$ cat src/rtl/shift_add_mult_pkg.sv
// Shared types and constants for the shift-and-add multiplier.
package shift_add_mult_pkg;

  localparam int DEFAULT_W = 8;

  typedef enum logic [1:0] {
    IDLE,
    ADD,
    SHIFT,
    DONE
  } state_t;

endpackage

$ cat src/rtl/shift_add_mult_regs.sv
// Working register {carry, acc, mpr} of the multiplier.
// Load wins over add, and add wins over shift; the register holds when no control is set.
module mult_regs
  import shift_add_mult_pkg::*;
#(
  parameter int W = DEFAULT_W
) (
  input  logic           clk,
  input  logic           n_reset,
  input  logic           load,
  input  logic           add,
  input  logic           shift,
  input  logic [W-1:0]   load_mpr,
  input  logic [W-1:0]   addend,
  output logic [2*W:0]   work
);

  logic [2*W:0] work_d, work_q;
  logic [W:0]   sum;

  always_comb begin
    sum    = {1'b0, work_q[2*W-1:W]} + {1'b0, addend};
    work_d = work_q;
    if (load) begin
      work_d = {{(W + 1){1'b0}}, load_mpr};
    end else if (add) begin
      // The adder result replaces both carry and acc. The old carry is always 0 here,
      // because every shift clears it.
      work_d = {sum, work_q[W-1:0]};
    end else if (shift) begin
      work_d = {1'b0, work_q[2*W:1]};
    end
  end

  always_ff @(posedge clk or negedge n_reset) begin
    if (!n_reset) begin
      work_q <= '0;
    end else begin
      work_q <= work_d;
    end
  end

  assign work = work_q;

endmodule

$ cat src/rtl/shift_add_mult.sv
// Sequential shift-and-add multiplier. Operands are converted to magnitudes,
// and the sign is re-applied to the product when it is loaded.
module shift_add_mult
  import shift_add_mult_pkg::*;
#(
  parameter int W = DEFAULT_W
) (
  input  logic            clk,
  input  logic            n_reset,
  input  logic            start,
  input  logic            signed_mode,
  input  logic [W-1:0]    multiplicand,
  input  logic [W-1:0]    multiplier,
  output logic            busy,
  output logic            done,
  output logic [2*W-1:0]  product
);

  localparam int CW = $clog2(W + 1);
  localparam int PW = 2 * W;

  state_t         state_q, state_d;
  logic [CW-1:0]  cnt_q, cnt_d;
  logic           sign_q, sign_d;
  logic [W-1:0]   mag_a_q, mag_a_d;
  logic [PW-1:0]  product_q, product_d;
  logic [W-1:0]   a_mag, b_mag;
  logic [PW:0]    work;
  logic [PW-1:0]  shifted;
  logic           ld, do_add, do_shift;

  // Negating the most negative value wraps back to it. Read as unsigned, that is 2^(W-1).
  always_comb begin
    a_mag   = (signed_mode && multiplicand[W-1]) ? -multiplicand : multiplicand;
    b_mag   = (signed_mode && multiplier[W-1])   ? -multiplier   : multiplier;
    shifted = PW'(work >> 1);
  end

  always_comb begin
    state_d   = state_q;
    cnt_d     = cnt_q;
    sign_d    = sign_q;
    mag_a_d   = mag_a_q;
    product_d = product_q;
    ld        = 1'b0;
    do_add    = 1'b0;
    do_shift  = 1'b0;
    case (state_q)
      IDLE: begin
        if (start) begin
          ld      = 1'b1;
          sign_d  = signed_mode & (multiplicand[W-1] ^ multiplier[W-1]);
          mag_a_d = a_mag;
          cnt_d   = '0;
          state_d = b_mag[0] ? ADD : SHIFT;
        end
      end
      ADD: begin
        do_add  = 1'b1;
        state_d = SHIFT;
      end
      SHIFT: begin
        do_shift = 1'b1;
        cnt_d    = cnt_q + 1'b1;
        // The final shift and the product load happen on the same edge,
        // so the product is built from the post-shift view of the register.
        if (cnt_d == CW'(W)) begin
          state_d   = DONE;
          product_d = sign_q ? -shifted : shifted;
        end else begin
          state_d = work[1] ? ADD : SHIFT;
        end
      end
      DONE: begin
        state_d = IDLE;
      end
      default: begin
        state_d = IDLE;
      end
    endcase
  end

  always_ff @(posedge clk or negedge n_reset) begin
    if (!n_reset) begin
      state_q   <= IDLE;
      cnt_q     <= '0;
      sign_q    <= 1'b0;
      mag_a_q   <= '0;
      product_q <= '0;
    end else begin
      state_q   <= state_d;
      cnt_q     <= cnt_d;
      sign_q    <= sign_d;
      mag_a_q   <= mag_a_d;
      product_q <= product_d;
    end
  end

  mult_regs #(.W(W)) u_regs (
    .clk      (clk),
    .n_reset  (n_reset),
    .load     (ld),
    .add      (do_add),
    .shift    (do_shift),
    .load_mpr (b_mag),
    .addend   (mag_a_q),
    .work     (work)
  );

  assign busy    = (state_q != IDLE);
  assign done    = (state_q == DONE);
  assign product = product_q;

endmodule

$ cat config.mk
export PLATFORM = ihp-sg13g2
export DESIGN_NAME = shift_add_mult
export DESIGN_NICKNAME = d
export VERILOG_FILES = /design/src/rtl/shift_add_mult_pkg.sv /design/src/rtl/shift_add_mult_regs.sv /design/src/rtl/shift_add_mult.sv
export SDC_FILE = /design/constraint.sdc
export NUM_CORES = 1
export LEC_CHECK = 0
export BUFFER_PORTS_ARGS = -buffer_cell sg13g2_buf_2
export CAP_MARGIN = 40
export CORE_ASPECT_RATIO = 2
export CORE_MARGIN = 20
export CORE_UTILIZATION = 50
export CTS_CLUSTER_DIAMETER = 150
export DETAILED_ROUTE_END_ITERATION = 7
export PLACE_DENSITY_LB_ADDON = 0.15
export SETUP_SLACK_MARGIN = 0.1
export SYNTH_ARGS = -nofsm -noshare
export SYNTH_HDL_FRONTEND = slang
export SYNTH_HIERARCHICAL = 1
export SYNTH_SLANG_ARGS = --single-unit
$ cat constraint.sdc
create_clock -name clk -period 2.7 [get_ports clk]
set_input_delay 0.27 -clock clk [delete_from_list [all_inputs] [get_ports clk]]
set_output_delay 0.27 -clock clk [all_outputs]
set_load 0.005 [all_outputs]
* Word level (Yosys, flattened, before mapping)
Cells that the tools add are included.
** Word-level totals
- Logic and storage cells :: 48
- Register bits after elaboration :: 48
- Output and inout port bits :: 18
- Input bits :: 20
** Operators by class
- Reductions and logical operators :: 11
- Mux-type cells :: 17
- Bitwise gates (word level) :: 2
- Equal/unequal tests :: 6
- Add/subtract/negate cells :: 5
** Operators with widths (count)
- $mux 17 :: 3
- $mux 16 :: 1
- $mux 8 :: 2
- $neg 16->16 :: 1
- $neg 8->8 :: 2
- $add 8x8->9 :: 1
- $mux 2 :: 4
- $pmux 2 s4 :: 1
- $pmux 4 s2 :: 1
- $reduce_and 2->1 :: 4
- $reduce_bool 2->1 :: 3
- $add 4x1->4 const B :: 1
- $eq 2x2->1 const B :: 2
- $eq 4x4->1 const B :: 1
- $mux 1 :: 4
- $mux 4 :: 1
- $ne 2x2->1 const B :: 2
- $reduce_bool 3->1 :: 1
- $eq 2x1->1 const B :: 1
- $logic_and 1x1->1 :: 2
- $logic_not 2->1 :: 1
- $and 1x1->1 :: 1
- $xor 1x1->1 :: 1

* Depth between registers and ports, before layout
Gate-level depths: netlist of run 1.
- Depth after elaboration :: 5
- Mapped depth :: 8
- Mapped depth without buffers :: 7

* Modules after synthesis
The synthesis of run 1 kept the hierarchy.
** By module, submodules not included
- shift_add_mult :: cells each 232, instances 1, sequential area each 1518.7 sq um, area each 3532.5 sq um
- mult_regs :: cells each 141, instances 1, sequential area each 832.8 sq um, area each 2064.7 sq um

* Worst setup path before layout of run 1
OpenSTA, ideal clock, no wires.
- Kind :: reg2reg
- Start :: register state_q[1]
- End :: register u_regs.work_q[2] (netlist: u_regs/work[2])
- Cell stages (with the launch flop) :: 8
- Arrival time :: 1.112 ns
- Data required time :: 2.574 ns
- Library setup time :: 0.126 ns
- Clock period less this slack :: 1.238 ns
- Slack :: 1.462 ns
- Path buffers :: 2
- Cells stage by stage :: dfrbpq_1 > buf_8 > nand2b_1 > inv_1 > buf_1 > nand2_1 > a21oi_1 > o21ai_1
** Between the ends
- Word-level cells in the longest chain between the ends :: 4
- Elaborated cells on any way between the ends :: 10
- Those cells by class :: eq/ne (3); mux (4); reduce/logical (3)
** RTL lines
- from (decl) :: line shift_add_mult.sv:22 : state_t state_q, state_d;
- from (signal assigned) :: line shift_add_mult.sv:91 : state_q <= state_d;
- $eq 2x2->1 :: line shift_add_mult.sv:48 : case (state_q)
- $mux 1 :: line shift_add_mult.sv:48
- named net do_shift :: line shift_add_mult.sv:30 : logic ld, do_add, do_shift;
- $reduce_bool 2->1 (no line)
- $reduce_and 2->1 (no line)
- to (signal assigned) :: line shift_add_mult_regs.sv:39 : work_q <= work_d;
- to (decl) :: line shift_add_mult_regs.sv:18 : logic [2*W:0] work_d, work_q;
The timed path passes the listed nets, and every way through them passes these cells.
A chain may end at the register's enable or synchronous reset.

* Worst setup path in the final report of run 1
- Start :: register cnt_q[0]
- End :: register product_q[6] (netlist: product[6])
** Between the ends
- Word-level cells in the longest chain between the ends :: 3
** RTL lines
- from (decl) :: line shift_add_mult.sv:23 : logic [CW-1:0] cnt_q, cnt_d;
- from (signal assigned) :: line shift_add_mult.sv:92 : cnt_q <= cnt_d;
- $add 4x1->4 :: line shift_add_mult.sv:64 : cnt_d = cnt_q + 1'b1;
- $eq 4x4->1 :: line shift_add_mult.sv:67 : if (cnt_d == CW'(W)) begin
- $reduce_and 2->1 (no line)
- to (signal assigned) :: line shift_add_mult.sv:95 : product_q <= product_d;
- to (decl) :: line shift_add_mult.sv:26 : logic [PW-1:0] product_q, product_d;
Every way passes these cells.

==> results.json, run 1 <==
{
  "status": "complete, no violations",
  "cts.clk_slew.worst_paths_ns": 0.03,
  "num_vias": 2745,
  "drive_gt1_frac": 0.124,
  "cts_made_buffers": 9,
  "gr-total-overflow": 0,
  "cts_buffer_depth": 2,
  "critPathMostFrequentCell": "buf_1",
  "final_nets": 457,
  "die_h_um": 189,
  "io_pins": 38,
  "cts.sinks": 47,
  "cp.arrival_ns": 1.48,
  "cp_cell_sequence": "nand3_1 -> nor3_1 -> buf_1 -> buf_1 -> buf_1 -> nor2_1 -> a21oi_1",
  "power_mw": 3.08,
  "drv_fanout": 0,
  "setup_tns_ns": 0,
  "gp_congestion": 0.511,
  "rrSetupSlack_ns": 1.27,
  "min-delay-start": "product[5]",
  "timing.rr.start": "cnt_q[0]",
  "ys_warn_count": 4,
  "postCtsSetupBuffers": 0,
  "wl_per_cell_um": 22.6,
  "setup_viol": 0,
  "area_growth_pct": 12.1,
  "antenna_cells": 0,
  "final_area_mm2": 0.00618,
  "end_kind": "register",
  "drv_cap": 0,
  "dr.pass1.iters": 4,
  "core.rowCount": 38,
  "synthCells": 368,
  "ir_drop_mv": 7.10,
  "cts.repair.resized": 0,
  "powerDensity_mw_per_mm2": 499,
  "post-place-cells": 426,
  "worst_slew_pin_slew_ns": 0.398,
  "initial_core_util": 0.519,
  "holdPathStages": 2,
  "period_share": 0.530,
  "postCtsHoldBufs": 0,
  "r2r_end": "product[6]",
  "max_stage_delay_ns": 0.24,
  "grt_usage": 0.0668,
  "use_metal2": 0.183,
  "taps": 0,
  "synth_area_mm2": 0.00551,
  "min_to": "product[5]",
  "drtIter0Drc": 106,
  "worstSkewPairLatency_ns": 0.17,
  "use_metal3": 0.0932,
  "fmax_ghz": 0.698,
  "top_usage_layer": "Metal2",
  "placed_area_mm2": 0.00596,
  "cts_tree": "done",
  "cp.required_ns": 2.75,
  "dpl.hpwl_mm": 7.96,
  "syn_area_per_cell_um2": 15.0,
  "skew_ns": 0.00185,
  "path_buf_inv": 3,
  "finalWirelength_mm": 9.84,
  "first_global_vias": 2668,
  "drc": 0,
  "path_class": "register to register",
  "crit_start": "cnt_q[0]",
  "die_w_um": 114,
  "cp_slowest_cell": "dfrbpq_1",
  "grt_use_metal4": 0,
  "r2r_cells": 7,
  "hold_violations": 0,
  "grt_pass1_wl_mm": 16.0,
  "slew_headroom": 0.841,
  "vias_per_cell": 6.30,
  "rsz0062_at_grt": "no",
  "post-route-min-period_ns": 1.43,
  "die_area_mm2": 0.0215,
  "hold_class": "register to register",
  "crit_cells": 7,
  "crit_fanout": 8,
  "antenna_found_initial": 0,
  "instances_no_fill": 436,
  "portBuffers": 37,
  "leakage_nw": 305,
  "crit_family": "buffers and inverters",
  "whs_ns": 0.303,
  "design.core.area_mm2": 0.0106,
  "startpoint_type": "register",
  "synth_nets": 388,
  "cts.htree.levels": 3,
  "slew_violations": 0,
  "grt_max_degree": 9,
  "cts_root_buffer": "buf_8",
  "postRouteAntennaNets": 0
}
==> placed cells by master, fill, tap and decap left out, drive strengths merged, types with 15 or more instances in the layout <==
cell type  instances
a21oi             32
buf               79
dfrbpq            47
inv               22
nand2             32
nand2b            15
nand3             18
nand4             20
nor2              34
o21ai             36
xnor2             19
xor2              16
==> stage by stage <==
stage	utilization	setup slack, ns
after floorplan	-	1.48
after global placement	0.562	1.28
after detailed placement	0.562	1.28
after CTS	0.582	1.26
after global routing	0.582	1.06
final	0.582	1.27
==> sequential cells by signal, indices dropped and copies added, names as in the netlist <==
register,flops
product,16
u_regs/work,16
sign_q,1
mag_a_q,8
state_q,2
cnt_q,4
==> worst min-delay path: cells and delay by family (launching register included) <==
kind | cells | cell delay (ns)
AOI/OAI and AO/OA | 1 | 0.03
DFF | 1 | 0.17
and+or+nand+nor | 1 | 0.06
==> how the worst max path moves through the flow <==
stage          slack [ns]        endpoint
2_1_floorplan        1.48  u_regs/work[2]
3_3_place_gp         1.28      product[7]
3_5_place_dp         1.28  u_regs/work[6]
4_1_cts              1.26      product[4]
5_1_grt              1.06  u_regs/work[6]
6_report             1.27      product[6]
==> routing by layer <==
metal / share of wire / routed length, µm
Metal4: 0.036 / 354
Metal3: 0.38 / 3760
Metal5: 0.00041 / 4
Metal2: 0.58 / 5720
==> layout make-up <==
| cell class | instances | area, µm² |
|---|---|---|
| Sequential cell | 47 | 2300 |
| Timing Repair Buffer | 70 | 575 |
| Multi-Input combinational cell | 288 | 2970 |
| Clock inverter | 1 | 5.44 |
| Fill cell | 596 | 4440 |
| Clock buffer | 9 | 212 |
| Inverter | 21 | 114 |
==> power by group <==
part	total, mW	switching (mW)	internal [mW]
Clock	0.412	0.166	0.246
Combinational	1.11	0.599	0.507
Sequential	1.57	0.199	1.37
Total	3.08	0.965	2.12
(Power assumes the default switching activity.)
==> run 2, diff against run 1 <==
clock period = 1.46 ns   (was 2.7 ns; I/O delays follow)
==> run 2 against run 1 <==
Net effect: final area grew 1.7%; die area unchanged; sequential share of layout area is 0.59 points lower; cell count is 3.0% higher; non-clock buffer count grew 13; setup slack worse by 1.1 ns; via count grew 1.1%.
==> results.json, run 2 (synthesis gave the netlist of run 1 again) <==
{
  "status": "complete, no violations",
  "seqCellArea_mm2": 0.00230,
  "powerDensity_mw_per_mm2": 918,
  "cts.clk_slew.worst_paths_ns": 0.03,
  "die_h_um": 189,
  "post-route-min-period_ns": 1.26,
  "worstSkewPairLatency_ns": 0.18,
  "antenna_found_initial": 0,
  "drv_cap": 0,
  "max_stage_delay_ns": 0.22,
  "wl_per_cell_um": 22.6,
  "initial_core_util": 0.519,
  "slew_violations": 0,
  "drv_fanout": 0,
  "finalWirelength_mm": 10.1,
  "cts_tree": "done",
  "area_growth_pct": 14.0,
  "postRouteAntennaNets": 0,
  "drtIter0Drc": 136,
  "gp_congestion": 0.510,
  "hold_violations": 0,
  "pwr-share-clk": 0.131,
  "rsz0062_at_grt": "no",
  "cp.arrival_ns": 1.32,
  "multi_input_area_mm2": 0.00297,
  "core.rowCount": 38,
  "crit_end": "product[9]",
  "worst_slew_pin_slew_ns": 0.310,
  "fmax_ghz": 0.791,
  "cp.required_ns": 1.51,
  "antenna_cells": 0,
  "dr.pass1.iters": 4,
  "switching_share": 0.313,
  "crit_fanout": 8,
  "first_global_vias": 2696,
  "cts_root_buffer": "buf_8",
  "ir_drop_mv": 8.31,
  "path_buf_inv": 2,
  "grt_pass1_wl_mm": 16.4,
  "critPathMostFrequentCell": "nand4_1",
  "preCtsSetupSlack_ns": 0.180,
  "drc": 0,
  "crit_start": "state_q[0]",
  "worst_slack_ns": 0.196,
  "startpoint_type": "register",
  "timing.rr.start": "state_q[0]",
  "cts.sinks": 47,
  "rrSetupSlack_ns": 0.20,
  "die_w_um": 114,
  "cp_slowest_cell": "dfrbpq_1",
  "drive_gt1_frac": 0.134,
  "final_nets": 470,
  "slew_headroom": 0.876,
  "setup_viol": 0,
  "cts_made_buffers": 9,
  "crit_family": "simple AND/OR/NAND/NOR gates",
  "period_share": 0.866,
  "gr-total-overflow": 0,
  "power_frac_seq": 0.500,
  "cp_cell_sequence": "nand2b_1 -> nor3_1 -> buf_2 -> buf_1 -> nand4_1 -> nand4_1",
  "metal4WireLength_um": 354,
  "crit_cells": 6,
  "fillers": 598,
  "hold_class": "input port to register",
  "setup_tns_ns": 0,
  "num_vias": 2775,
  "postCtsHoldBufs": 0,
  "cts_buffer_depth": 2,
  "io_pins": 38,
  "p_int_mw": 3.96,
  "pwr-share-comb": 0.368,
  "dpl.hpwl_mm": 8.23,
  "portBuffers": 37,
  "grt_max_degree": 9,
  "taps": 0,
  "r2r_cells": 6,
  "final_cell_mix": "dfrbpq_1 (46), buf_2 (42), buf_1 (41)",
  "vias_per_cell": 6.18,
  "design.core.area_mm2": 0.0106,
  "grt_usage": 0.0690,
  "r2r_end": "product[9]",
  "end_kind": "register",
  "metal2_length_mm": 5.88,
  "p_sw_mw": 1.81,
  "leakage_nw": 300,
  "cts.htree.levels": 3,
  "route.metal3.wl_mm": 3.91,
  "die_area_mm2": 0.0215,
  "final_common_cell": "dfrbpq_1",
  "path_class": "register to register",
  "skew_ns": 0.00341
}
## run 2: changes by cell type in the layout (fill, tap and decap cells not counted), sizes merged
cell and change:
buf +13
## run 2: through the flow
step                      hold WS, ns  total power [mW]  instances   util  instance area, µm²
after floorplan                 0.243              4.31        368      -                5510
after global placement          0.294              4.97        438  0.570                6050
after detailed placement        0.293              5.02        438  0.570                6050
after CTS                       0.185              5.80        448  0.591                6270
after global routing            0.184              6.18        449  0.592                6290
final                           0.192              5.77        449  0.592                6290
## run 2: layout make-up
cell class,count,share of cell area
repair buffers,83,0.108
multi-input cells,288,0.473
clock buffers,9,0.0338
inverters,21,0.0182
flip-flops and latches,47,0.367
clock inverters,1,0.000866
## run 2: worst register-to-register path: stages (launching register included)
cell and delay, ns:
dfrbpq_1 0.22, nand2b_1 0.18, nor3_1 0.22, buf_2 0.17, buf_1 0.16, nand4_1 0.13
nand4_1 0.07
## run 2: power groups by stage
| stage | logic, mW | clock network [mW] | registers, mW |
|---|---|---|---|
| after floorplan | 1.45 | 0 | 2.86 |
| after global placement | 2.08 | 0 | 2.89 |
| after detailed placement | 2.11 | 0 | 2.91 |
| after CTS | 2.13 | 0.780 | 2.90 |
| after global routing | 2.38 | 0.835 | 2.96 |
| final | 2.12 | 0.759 | 2.89 |
## run 2: routing by layer
layer   vias to the layer above  part of all wire  global-route usage
Metal1                     1490                 -                   -
Metal3                       60              0.39              0.0951
Metal4                        0             0.035             0.00151
Metal5                        -                 0                   0
Metal2                     1225              0.58               0.189
## run 2: how the worst min path moves through the flow
stage	slack (ns)	end	depth (start not counted)	start
after global routing	0.18	mag_a_q[0]	2	multiplicand[0]
final	0.19	mag_a_q[0]	2	multiplicand[0]
after CTS	0.18	mag_a_q[0]	2	multiplicand[0]
after floorplan	0.24	cnt_q[0]	0	n_reset
after detailed placement	0.29	product[8]	2	product[8]
after global placement	0.29	product[4]	2	product[4]
## run 2: what timing repair did
item                       in CTS  in global routing
setup buffers                   0                  1
gates resized for setup         0                  4
setup endpoints to repair       0                  7
